--- config.mk ---
export PLATFORM = ihp-sg13g2
export DESIGN_NAME = countdown_sequencer
export DESIGN_NICKNAME = d
export VERILOG_FILES = /design/src/rtl/countdown_sequencer_pkg.sv /design/src/rtl/countdown_sequencer_button_conditioner.sv /design/src/rtl/countdown_sequencer.sv
export SDC_FILE = /design/constraint.sdc
export NUM_CORES = 1
export LEC_CHECK = 0
export CAP_MARGIN = 20
export CORE_MARGIN = 22
export CORE_UTILIZATION = 65
export CTS_BUF_LIST = sg13g2_buf_4
export DETAILED_ROUTE_END_ITERATION = 7
export DONT_BUFFER_PORTS = 1
export PLACE_DENSITY_LB_ADDON = 0.15
export SYNTH_ARGS = -nofsm -noshare
export SYNTH_HDL_FRONTEND = slang
export SYNTH_HIERARCHICAL = 1
export SYNTH_SLANG_ARGS = --single-unit
--- constraint.sdc ---
create_clock -name clk -period 2.9 [get_ports clk]
set_input_delay 0.58 -clock clk [delete_from_list [all_inputs] [get_ports clk]]
set_output_delay 0.58 -clock clk [all_outputs]
set_load 0.005 [all_outputs]
--- src/rtl/countdown_sequencer_pkg.sv ---
// Shared types and default timing constants for the countdown sequencer.
package countdown_pkg;

  typedef enum logic [2:0] {
    S_IDLE  = 3'd0,
    S_READY = 3'd1,
    S_RUN   = 3'd2,
    S_PAUSE = 3'd3,
    S_DONE  = 3'd4
  } state_t;

  // 1 s decrement period and 20 ms debounce window at 50 MHz.
  localparam int DEF_TICK_DIV  = 50_000_000;
  localparam int DEF_DB_CYCLES = 1_000_000;

endpackage

--- src/rtl/countdown_sequencer_button_conditioner.sv ---
// Raw push-button to one-cycle press pulse: 2-FF synchronizer, debounce
// filter, rising-edge detector. A glitch shorter than DB_CYCLES is dropped.
module button_conditioner
  import countdown_pkg::*;
#(
  parameter int DB_CYCLES = DEF_DB_CYCLES
) (
  input  logic clk,
  input  logic rst,
  input  logic btn_raw,
  output logic pulse
);

  localparam int CW = (DB_CYCLES > 1) ? $clog2(DB_CYCLES) : 1;
  localparam logic [CW-1:0] DB_LAST = CW'(DB_CYCLES - 1);

  logic          sync_q1;
  logic          sync_q2;
  logic          level;
  logic          level_q;
  logic [CW-1:0] db_cnt;

  // Bring the asynchronous button into the clk domain.
  // NOTE: sequential state uses <= so every flop samples pre-edge values.
  always_ff @(posedge clk or posedge rst) begin
    if (rst) begin
      sync_q1 <= 1'b0;
      sync_q2 <= 1'b0;
    end else begin
      sync_q1 <= btn_raw;
      sync_q2 <= sync_q1;
    end
  end

  // Accept a new level only after it has disagreed for DB_CYCLES cycles in a row.
  always_ff @(posedge clk or posedge rst) begin
    if (rst) begin
      level  <= 1'b0;
      db_cnt <= '0;
    end else if (sync_q2 == level) begin
      db_cnt <= '0;
    end else if (db_cnt == DB_LAST) begin
      level  <= sync_q2;
      db_cnt <= '0;
    end else begin
      db_cnt <= db_cnt + CW'(1);
    end
  end

  // Registered one-cycle pulse on each accepted 0->1 transition.
  always_ff @(posedge clk or posedge rst) begin
    if (rst) begin
      level_q <= 1'b0;
      pulse   <= 1'b0;
    end else begin
      level_q <= level;
      pulse   <= level & ~level_q;
    end
  end

endmodule

--- src/rtl/countdown_sequencer.sv ---
// Control FSM for the seven-segment down-counter: conditions the load,
// start and pause buttons, loads the datapath from the switches and issues
// prescaled decrement strobes until the count reaches zero.
module countdown_sequencer
  import countdown_pkg::*;
#(
  parameter int N         = 6,
  parameter int TICK_DIV  = DEF_TICK_DIV,
  parameter int DB_CYCLES = DEF_DB_CYCLES
) (
  input  logic         clk,
  input  logic         rst,
  input  logic         btn_load,
  input  logic         btn_start,
  input  logic         btn_pause,
  input  logic [N-1:0] sw_value,
  input  logic [N-1:0] count_in,
  output logic         load,
  output logic [N-1:0] load_value,
  output logic         dec,
  output logic         done,
  output logic [2:0]   state_out
);

  localparam int PW = $clog2(TICK_DIV);
  localparam logic [PW-1:0] PRESC_LAST = PW'(TICK_DIV - 1);

  state_t        state;
  logic [PW-1:0] presc;
  logic          load_p;
  logic          start_p;
  logic          pause_p;
  logic          tick;

  button_conditioner #(.DB_CYCLES(DB_CYCLES)) u_load_btn (
    .clk(clk), .rst(rst), .btn_raw(btn_load), .pulse(load_p)
  );

  button_conditioner #(.DB_CYCLES(DB_CYCLES)) u_start_btn (
    .clk(clk), .rst(rst), .btn_raw(btn_start), .pulse(start_p)
  );

  button_conditioner #(.DB_CYCLES(DB_CYCLES)) u_pause_btn (
    .clk(clk), .rst(rst), .btn_raw(btn_pause), .pulse(pause_p)
  );

  // The prescaler only advances in RUN, so its terminal count is the tick.
  assign tick      = (presc == PRESC_LAST);
  assign state_out = state;

  // Sequencer: load > pause > start > tick; all outputs are registered.
  always_ff @(posedge clk or posedge rst) begin
    if (rst) begin
      state      <= S_IDLE;
      presc      <= '0;
      load       <= 1'b0;
      load_value <= '0;
      dec        <= 1'b0;
      done       <= 1'b0;
    end else begin
      load <= 1'b0;
      dec  <= 1'b0;
      if (load_p) begin
        // Load reloads from every state and discards any same-cycle tick.
        load       <= 1'b1;
        load_value <= sw_value;
        done       <= 1'b0;
        state      <= S_READY;
      end else begin
        case (state)
          S_READY: begin
            if (start_p) begin
              presc <= '0;
              state <= S_RUN;
            end
          end
          S_RUN: begin
            if (pause_p) begin
              // Prescaler holds so the resumed period finishes where it left off.
              state <= S_PAUSE;
            end else if (tick) begin
              presc <= '0;
              if (count_in != '0) begin
                dec <= 1'b1;
              end
              if (count_in <= N'(1)) begin
                done  <= 1'b1;
                state <= S_DONE;
              end
            end else begin
              presc <= presc + PW'(1);
            end
          end
          S_PAUSE: begin
            if (start_p || pause_p) begin
              state <= S_RUN;
            end
          end
          default: ;
        endcase
      end
    end
  end

endmodule

==> key figures, run 1 <==
Power and ir drop
  • Leakage: 344 nW
  • Worst IR drop on VDD: 6090 uV
  • Total power divided by cell area: 301 nW/um2
  • Tot Pwr: 3.38 mW

Floorplan
  • Initial standard-cell utilization of the core: 66.3%
  • Ports placed on the boundary: 29
  • Overall die area: 29200 um2
  • Core region area: 15800 um2
  • Die extent in y: ~170 um
  • Width of the die: 171 um
  • Site Rows: 33
  • Number of well taps: 0

Clock tree
  • Clock latency on the worst-skew pair: 0.37 ns
  • Clk slew on worst S/H paths: 0.04 ns
  • CTS tree: done
  • Post-CTS Setup Inserts: 0
  • Number of hold buffers added after CTS: 0
  • Post_cts resized: 0
  • Clock sink total: 113
  • Cell chosen for the clock root: sg13g2_buf_4
  • Number of clock buffers inserted by TritonCTS: 49
  • Clock H-tree levels: 5
  • Longest Clk Path Bufs: 3

Setup path
  • Kind of end point of the critical path: flop
  • R2R Path End: presc[12]$_DFFE_PP0P_
  • R2R setup slack: around 1.1 ns
  • Critical path data required time: 3.15 ns
  • Startpoint kind of the worst setup timing path: flop
  • Startpoint of the lowest-slack register-to-register path: presc[2]$_DFFE_PP0P_
  • Crit path max fanout: 8
  • Worst EP arrival: 2.10 ns
  • Worst Setup Path Type: flop to flop
  • Number of cells on the worst reg-to-reg path: 6
  • CP startpoint: presc[2]$_DFFE_PP0P_

Cells and area
  • Leading cell types in the layout, fill and taps excluded: sg13g2_dfrbpq_1 (113), sg13g2_nor2_1 (62), sg13g2_inv_1 (51)
  • FF/Latch Area: 5540 um2
  • Net count reported at finish: 681
  • Finished layout cell area: 11200 um2
  • Count of fill cells added during filler insertion: 693
  • Layout cell share with drive strength beyond 1: around 8.1%
  • Commonest non-fill, non-tap cell in the layout: sg13g2_dfrbpq_1
  • P&R area growth vs syn: 7.09%
  • Area used by multi-input combinational logic: roughly 4500 um2
  • Ant diodes: 0
  • Utilization of the core after routing: between 70 and 80%

STA
  • Setup TNS: 0 ns
  • Final critical-path share of the clock period: 63.7%
  • Maximum clock frequency: 542 MHz
  • Number of endpoints failing setup at the final stage: 0
  • Slew HR: 82.3%
  • Final critical path time including I/O delays and setup: approximately 1.8 ns
  • Max-slew violation count: 0
  • Number of max-fanout violations in the final report: 1
  • RSZ-0062 raised after global routing: no
  • Measured slew at the worst slew-check pin: 0.444 ns
  • Number of failing hold endpoints at the final stage: 0
  • Maximum clock skew at final layout: 0.0137 ns

Place
  • Final Wtd Congestion: between 0.4 and 0.5
  • Post-DP Area: 10400 um2
  • Final HPWL DP: 11.5 mm
  • Number of port buffers: 0

GRT
  • Global route total overflow: 0
  • Number of antenna violations at the first check in global routing: 0
  • Total Routing Usage GR: between 7 and 8%
  • Wire length of the first global-routing pass: approximately 27 mm
  • Largest net degree at the start of global routing: 17
  • Number of global-route vias before repair: 4558

Status
  • Result of the run: finished with violations
  • Violated checks: max-fanout violations

Synth
  • Area leader, netlist: sg13g2_dfrbpq_1
  • Post-synth net total: 620
  • Syn_area_per_cell: 17.4 um2
  • Post-synth design cell area: 10500 um2
  • Post-synthesis instance total: 603
  • Count of state elements after synthesis: 113
  • Top-area cell type share of the netlist area: 52.8%
  • Count of yosys warnings during synthesis: 6
  • Sequential cell area fraction in the yosys report: a little over half
  • Synth unique cells: 31
  • Main area contributors after synthesis: sg13g2_dfrbpq_1 (53%), sg13g2_nor2_1 (4.3%), sg13g2_nand3_1 (4.2%), sg13g2_xnor2_1 (4.2%), sg13g2_o21ai_1 (3.5%)

Detailed routing
  • Remaining design rule violation count: 0
  • DRT iter0 DRCs: 276
  • DRT antenna net count: 0
  • Routed wire length: roughly 17 mm
  • Routed len/inst: 24.4 um
  • Pre-antenna DRT Iters: 4
  • Post-DR vias/cell: a little under 7
  • Via count: around 4600

Min path
  • Cell depth of the worst min-delay path: 0
  • Hold WC Path Type: flop to flop
  • Endpoint of the worst hold-timing path: u_load_btn/sync_q2$_DFF_PP0_
  • Startpoint of the most critical hold path: u_load_btn/sync_q1$_DFF_PP0_

Run
  • Max Cap Violations: 0
per-stage QoR:
stage	setup slack [ns]	hold WS [ns]	std cells
after CTS	1.08	0.193	677
after floorplan	1.45	0.184	603
after global routing	0.878	0.189	677
after detailed placement	1.09	0.184	613
after global placement	1.21	0.184	613
final	1.05	0.193	677
report_power, final:
group / total (mW) / switching [mW] / internal (mW)
clock network: 1.09 / 0.455 / 0.630
logic: 0.0963 / 0.0660 / 0.0302
registers: 2.20 / 0.0375 / 2.16
total: 3.38 / 0.559 / 2.82
worst max path at each step:
stage / endpoint / cells after the start
after global placement: presc[15]$_DFFE_PP0P_ / 6
after global routing: presc[12]$_DFFE_PP0P_ / 6
after CTS: presc[12]$_DFFE_PP0P_ / 6
after detailed placement: presc[12]$_DFFE_PP0P_ / 6
after floorplan: dec$_DFF_PP0_ / 1
final: presc[12]$_DFFE_PP0P_ / 6
cells by family (layout without fill, tap and decap cells):
kind of cell	count (synthesis)	in the layout	share of synthesized area, %
buf+inv	61	135	4.76
compound gates	76	76	7.47
flops	113	113	52.8
mux	11	11	1.90
simple gates	303	303	27.7
xor+xnor	39	39	5.40
metal layers:
layer	vias to the layer above	global-route usage, %	wire length [um]
Metal2	2077	21.2	9060
Metal5	-	0	0
Metal3	125	11.3	6850
Metal4	0	0.204	605
Metal1	2389	-	-
cells in the mapped netlist, drive strengths merged:
cell type,n
mux2,11
nand2b,10
nor2b,6
nand2,36
a21oi,11
xor2,9
or3,5
nor2,62
buf,25
a221oi,12
nand4,33
nand3,49
nor4,29
a22oi,8
and3,11
nand3b,11
inv,36
dfrbpq,113
or2,2
o21ai,41
and2,15
and4,8
a21o,4
nor3,21
xnor2,30
or4,5
layout make-up:
class / count / share of cell area [%]
flip-flops and latches: 113 / 49.3
multi-input cells: 429 / 39.6
clock buffers: 49 / 6.33
repair buffers: 35 / 2.26
inverters: 36 / 1.74
clock inverters: 15 / 0.727
worst max-delay path: stages, from the launching register on:
cell             delay (ns)
sg13g2_dfrbpq_1        0.24
sg13g2_nand4_1         0.38
sg13g2_nor2_1          0.27
sg13g2_nand4_1         0.45
sg13g2_buf_1           0.23
sg13g2_nand3_1         0.08
sg13g2_a22oi_1         0.08
flip-flops by register name, indices dropped and copies added (netlist names), 3 cells and up:
signal	count
u_pause_btn/db_cnt	20
presc	26
state_out	3
u_load_btn/db_cnt	20
u_start_btn/db_cnt	20
load_value	6
Note: power is estimated with default switching activity, not from simulation.
==> run 2: changes to the inputs <==
- CORE_UTILIZATION: 65 -> 57
- clock period: 2.9 -> 1.5 ns (I/O delays scaled with it)
==> run 2 against run 1 <==
Against the previous run: the flow still finishes with violations (max-fanout violations); final cell count grew 2.7%; critical path depth shrank 1; clock-buffer cell count is the same; global-route usage shrank 0.34 points; via count grew 2.7%; maximum frequency grew 34%; hold slack lost 0.14 ns; clock skew shrank 0.0013 ns; sequential share of layout area shrank 0.77 points; setup slack lost 0.93 ns; routed wire length grew 5.3%; sequential cell count is the same; largest cell class unchanged; highest routed layer unchanged.
==> key figures, run 2 (synthesized netlist as in run 1, its figures left out) <==
Cells and area
  • P&R area growth vs syn: 8.79%
  • Ant diodes: 0
  • Leading cell types in the layout, fill and taps excluded: sg13g2_dfrbpq_1 (113), sg13g2_nor2_1 (62), sg13g2_inv_1 (51)
  • Commonest non-fill, non-tap cell in the layout: sg13g2_dfrbpq_1
  • Final instance count without filler cells: 695
  • Number of flip-flops in the largest register: 26
  • Net count reported at finish: between 600 and 700
  • Layout cell share with drive strength beyond 1: between 8 and 9%
  • Reg with most FFs: presc
  • Finished layout cell area: 11400 um2

Setup path
  • R2R setup slack: 0.12 ns
  • Critical path data required time: 1.75 ns
  • Worst path max stage delay: 0.29 ns
  • Startpoint of the lowest-slack register-to-register path: presc[12]$_DFFE_PP0P_
  • Worst Setup Path Type: flop to flop
  • Cells along the critical path: nand4_1 -> nor4_1 -> nand3_1 -> nor3_1 -> nand2b_1
  • Cell with the largest stage delay on the worst path: sg13g2_nor4_1
  • Kind of end point of the critical path: flop
  • Crit path max fanout: 7
  • Number of cells on the worst reg-to-reg path: 5
  • CP bufs+invs: 0
  • Startpoint kind of the worst setup timing path: flop
  • Crit-path leading delay family: simple AND/OR/NAND/NOR gates
  • R2R Path End: done$_DFFE_PP0P_
  • Worst EP arrival: 1.63 ns

Place
  • Number of port buffers: 0
  • Final Wtd Congestion: 0.505
  • Final HPWL DP: 12.3 mm
  • Total instance count after detailed placement: 627
  • Post-DP Area: 10600 um2
  • Worst setup slack after placement: 0.0990 ns

Detailed routing
  • Routed wire length: about 17 mm
  • Remaining design rule violation count: 0
  • Routed len/inst: 25.0 um
  • Post-DR vias/cell: 6.78
  • DRT iter0 DRCs: 213
  • Via count: 4713
  • Pre-antenna DRT Iters: 4
  • DRT antenna net count: 0

STA
  • Number of failing hold endpoints at the final stage: 0
  • Max-slew violation count: 0
  • Number of max-fanout violations in the final report: 1
  • Final worst slack: 0.120 ns
  • Maximum clock frequency: 724 MHz
  • Worst hold margin: 0.0519 ns
  • Maximum clock skew at final layout: 0.0123 ns
  • Measured slew at the worst slew-check pin: 0.338 ns
  • Final critical-path share of the clock period: 92.0%
  • Slew HR: 86.5%
  • Number of endpoints failing setup at the final stage: 0
  • Setup TNS: 0 ns
  • RSZ-0062 raised after global routing: yes
  • Final critical path time including I/O delays and setup: between 1 and 1.5 ns

Clock tree
  • Clock H-tree levels: 5
  • Longest Clk Path Bufs: 3
  • CTS tree: done
  • Clock sink total: 113
  • Clock latency on the worst-skew pair: 0.38 ns
  • Clk slew on worst S/H paths: 0.04 ns
  • Number of clock buffers inserted by TritonCTS: 49
  • Cell chosen for the clock root: sg13g2_buf_4

GRT
  • Largest net degree at the start of global routing: 17
  • Wire length of the first global-routing pass: 28.6 mm
  • Total Routing Usage GR: 7.55%
  • Global route total overflow: 0
  • Number of global-route vias before repair: ~4700
  • Number of antenna violations at the first check in global routing: 0

Min path
  • Endpoint of the worst hold-timing path: load_value[4]$_DFFE_PP0P_
  • Hold WC Path Type: input port to flop
  • Cell depth of the worst min-delay path: 1
  • Startpoint of the most critical hold path: sw_value[4]

Floorplan
  • Die extent in y: 180 um
  • Overall die area: 32300 um2
  • Core region area: 17900 um2
  • Site Rows: 35
  • Ports placed on the boundary: 29
  • Number of well taps: 0
  • Initial standard-cell utilization of the core: 58.6%
  • Width of the die: between 150 and 200 um

Power and ir drop
  • Worst IR drop on VDD: 6670 uV
  • Leakage: 456 nW
  • Total power divided by cell area: 574 nW/um2

Status
  • Violated checks: max-fanout violations
  • Result of the run: finished with violations

Run
  • Max Cap Violations: 0
==> run 2: layer usage <==
metal / GRT usage, % / routed length [um]
Metal2: 19.4 / 9070
Metal5: 0 / 0
Metal4: 0 / 728
Metal3: 11.7 / 7590
==> run 2: final cells by class <==
cell class	count	area [um2]
sequential	113	5540
fill	904	6500
clock inverter	15	81.6
multi-input combinational	429	4450
inverter	36	196
timing repair buffer	53	432
clock buffer	49	711
==> run 2: repair_timing <==
action	CTS	global route
endpoints found under the hold margin	3	0
setup buffers	0	1
hold buffers	3	0
endpoints found under the setup margin	0	8
gates resized for setup	0	0
==> run 2: worst max-delay path by stage <==
stage | from | to | slack, ns | cells past startpoint
after detailed placement | presc[2]$_DFFE_PP0P_ | presc[14]$_DFFE_PP0P_ | 0.1 | 7
after global placement | presc[2]$_DFFE_PP0P_ | presc[14]$_DFFE_PP0P_ | 0.13 | 7
after CTS | presc[2]$_DFFE_PP0P_ | presc[14]$_DFFE_PP0P_ | 0.09 | 7
after floorplan | presc[2]$_DFFE_PP0P_ | presc[23]$_DFFE_PP0P_ | 0.30 | 7
after global routing | presc[12]$_DFFE_PP0P_ | done$_DFFE_PP0P_ | -0.006 | 5
final | presc[12]$_DFFE_PP0P_ | done$_DFFE_PP0P_ | 0.12 | 5
==> run 2: per-stage QoR <==
step	power, mW	util [%]
floorplan	4.42	-
global placement	4.47	59.0
detailed placement	4.48	59.0
CTS	6.56	63.7
global route	6.76	63.7
finish	6.55	63.7
==> run 2: report_power, final <==
part	internal (mW)	switching [mW]
clock network	1.22	0.880
registers	4.18	0.0695
logic	0.0685	0.127
==> run 3: changes to the inputs <==
- clock period: 1.5 -> 1.15 ns (I/O delays scaled with it)
==> run 3 against run 2 <==
Against the previous run: the run ends with max-fanout violations, negative setup slack unresolved; first-iteration DRC count increased by 19%; non-clock buffer count is 119 higher; clock power up 29%; setup slack worse by 0.16 ns; sequential power rose by 29%; register-to-register slack got worse by 0.16 ns; routed wire length rose by 12%; highest routed layer is now Metal5.
==> key figures, run 3 (synthesized netlist as in run 1, its figures left out) <==
STA
  • Measured slew at the worst slew-check pin: 0.245 ns
  • Maximum clock skew at final layout: 0.0130 ns
  • Slew HR: about 90%
  • RSZ-0062 raised after global routing: yes
  • Maximum clock frequency: 841 MHz
  • Max-slew violation count: 0
  • Final critical-path share of the clock period: 103%
  • Number of endpoints failing setup at the final stage: 13
  • Worst hold margin: 0.0392 ns
  • Setup TNS: -0.291 ns
  • Number of failing hold endpoints at the final stage: 0
  • Final critical path time including I/O delays and setup: 1.19 ns
  • Final worst slack: -0.0391 ns
  • Number of max-fanout violations in the final report: 1

Clock tree
  • Clk slew on worst S/H paths: approximately 0.040 ns
  • Number of clock buffers inserted by TritonCTS: 49
  • Clock latency on the worst-skew pair: about 0.38 ns
  • Clock H-tree levels: 5
  • Clock sink total: around 110
  • Longest Clk Path Bufs: 3
  • Cell chosen for the clock root: sg13g2_buf_4
  • CTS tree: done

Cells and area
  • Layout cell share with drive strength beyond 1: 15.0%
  • Final instance count without filler cells: 814
  • Net count reported at finish: 818
  • Leading cell types in the layout, fill and taps excluded: sg13g2_buf_1 (123), sg13g2_dfrbpq_1 (108), sg13g2_nor2_1 (61)
  • Reg with most FFs: presc
  • P&R area growth vs syn: 21.6%
  • Commonest non-fill, non-tap cell in the layout: sg13g2_buf_1
  • Number of flip-flops in the largest register: 26
  • Ant diodes: 0
  • Utilization of the core after routing: 71.2%
  • Finished layout cell area: 12700 um2

Status
  • Violated checks: max-fanout violations, negative setup slack
  • Result of the run: finished with violations

Detailed routing
  • Pre-antenna DRT Iters: 4
  • Length of routed wiring on Metal2: 10.4 mm
  • Post-DR vias/cell: 6.46
  • Via count: roughly 5300
  • Sum of Metal3 wire segment lengths after detailed routing: 8.12 mm
  • Remaining design rule violation count: 0
  • Routed len/inst: ~24 um
  • DRT antenna net count: 0
  • DRT iter0 DRCs: between 200 and 300
  • Routed wire length: between 15 and 20 mm
  • Wire length on Metal4: 948 um

Min path
  • Hold WC Path Type: input port to async pin

Setup path
  • Critical path data required time: about 1.4 ns
  • R2R setup slack: -0.04 ns
  • Startpoint kind of the worst setup timing path: flop
  • Worst EP arrival: 1.43 ns
  • Kind of end point of the critical path: flop
  • Crit path max fanout: 7
  • Number of cells on the worst reg-to-reg path: 8
  • R2R Path End: presc[14]$_DFFE_PP0P_
  • Worst Setup Path Type: flop to flop
  • Startpoint of the lowest-slack register-to-register path: presc[2]$_DFFE_PP0P_

Power and ir drop
  • Worst IR drop on VDD: 6990 uV
  • Total power divided by cell area: just under 700 nW/um2
  • Leakage: 395 nW

Place
  • Post-DP Area: ~11000 um2
  • Final Wtd Congestion: 0.509
  • Number of port buffers: 0
  • Final HPWL DP: about 14 mm
  • Total instance count after detailed placement: 709

Floorplan
  • Die extent in y: 180 um
  • Number of well taps: 0
  • Ports placed on the boundary: 29
  • Overall die area: 32300 um2
  • Initial standard-cell utilization of the core: 58.6%
  • Width of the die: 180 um
  • Site Rows: 35
  • Core region area: 17900 um2

GRT
  • Wire length of the first global-routing pass: 30.9 mm
  • Global route total overflow: 0
  • Largest net degree at the start of global routing: 17
  • Number of antenna violations at the first check in global routing: 0
  • Total Routing Usage GR: 8.14%
  • Number of global-route vias before repair: between 5000 and 6000

Run
  • Max Cap Violations: 0
==> run 3: cell types whose count changed in the layout (fill, tap and decap cells not counted), moves of 8 or more <==
cell / change
sg13g2_buf_8: +8
sg13g2_buf_4: +9
sg13g2_nor4_1: -12
sg13g2_buf_1: +76
sg13g2_buf_2: +19
sg13g2_nor4_2: +12
==> run 3: timing repair <==
item,CTS,global route
pin swaps,4,46
resized for setup,10,37
setup buffers,7,24
hold endpoints to repair,10,0
hold buffers,10,0
endpoints found under the setup margin,17,59
==> run 3: final cells by class <==
type,instances,area (um2)
Inverter,36,196
Multi-Input combinational cell,429,4630
Sequential cell,113,5540
Timing Repair Buffer,172,1590
Clock inverter,15,81.6
Fill cell,810,5160
Clock buffer,49,711
==> run 3: power breakdown <==
| group | internal (mW) | total [mW] | switching [mW] |
|---|---|---|---|
| clock network | 1.59 | 2.71 | 1.12 |
| registers | 5.46 | 5.50 | 0.0460 |
| logic | 0.153 | 0.391 | 0.238 |
| total | 7.20 | 8.61 | 1.41 |
==> run 3: how the worst max path moves through the flow <==
stage,start,endpoint,slack [ns],depth (start not counted)
after floorplan,presc[2]$_DFFE_PP0P_,presc[23]$_DFFE_PP0P_,0.0006,7
after global placement,presc[10]$_DFFE_PP0P_,presc[22]$_DFFE_PP0P_,-0.03,6
after detailed placement,u_start_btn/db_cnt[9]$_DFF_PP0_,u_start_btn/db_cnt[14]$_DFF_PP0_,-0.1,4
after CTS,presc[2]$_DFFE_PP0P_,presc[14]$_DFFE_PP0P_,-0.04,8
after global routing,u_load_btn/db_cnt[9]$_DFF_PP0_,u_load_btn/db_cnt[17]$_DFF_PP0_,-0.14,5
final,presc[2]$_DFFE_PP0P_,presc[14]$_DFFE_PP0P_,-0.04,8
==> run 3: routing by layer <==
metal	GRT usage, %	share of wire (%)	vias up
Metal2	21.0	53	2409
Metal1	-	-	2656
Metal4	0.200	4.9	6
Metal5	0	0.15	-
Metal3	12.4	42	191
==> run 3: metrics by stage <==
step | total power [mW] | setup slack [ns]
after global routing | 8.91 | -0.140
after floorplan | 5.76 | 0.000605
after detailed placement | 5.90 | -0.0978
final | 8.61 | -0.0391
after CTS | 8.61 | -0.0436
after global placement | 5.88 | -0.0309
==> run 3: worst max-delay path, cell delays in order (launching register included) <==
cell and delay, ns:
sg13g2_dfrbpq_1 0.18, sg13g2_nand4_1 0.11, sg13g2_buf_4 0.11, sg13g2_nor4_2 0.12, sg13g2_buf_8 0.13, sg13g2_buf_8 0.07, sg13g2_nand3_1 0.10, sg13g2_nand3b_1 0.14
sg13g2_a22oi_1 0.11
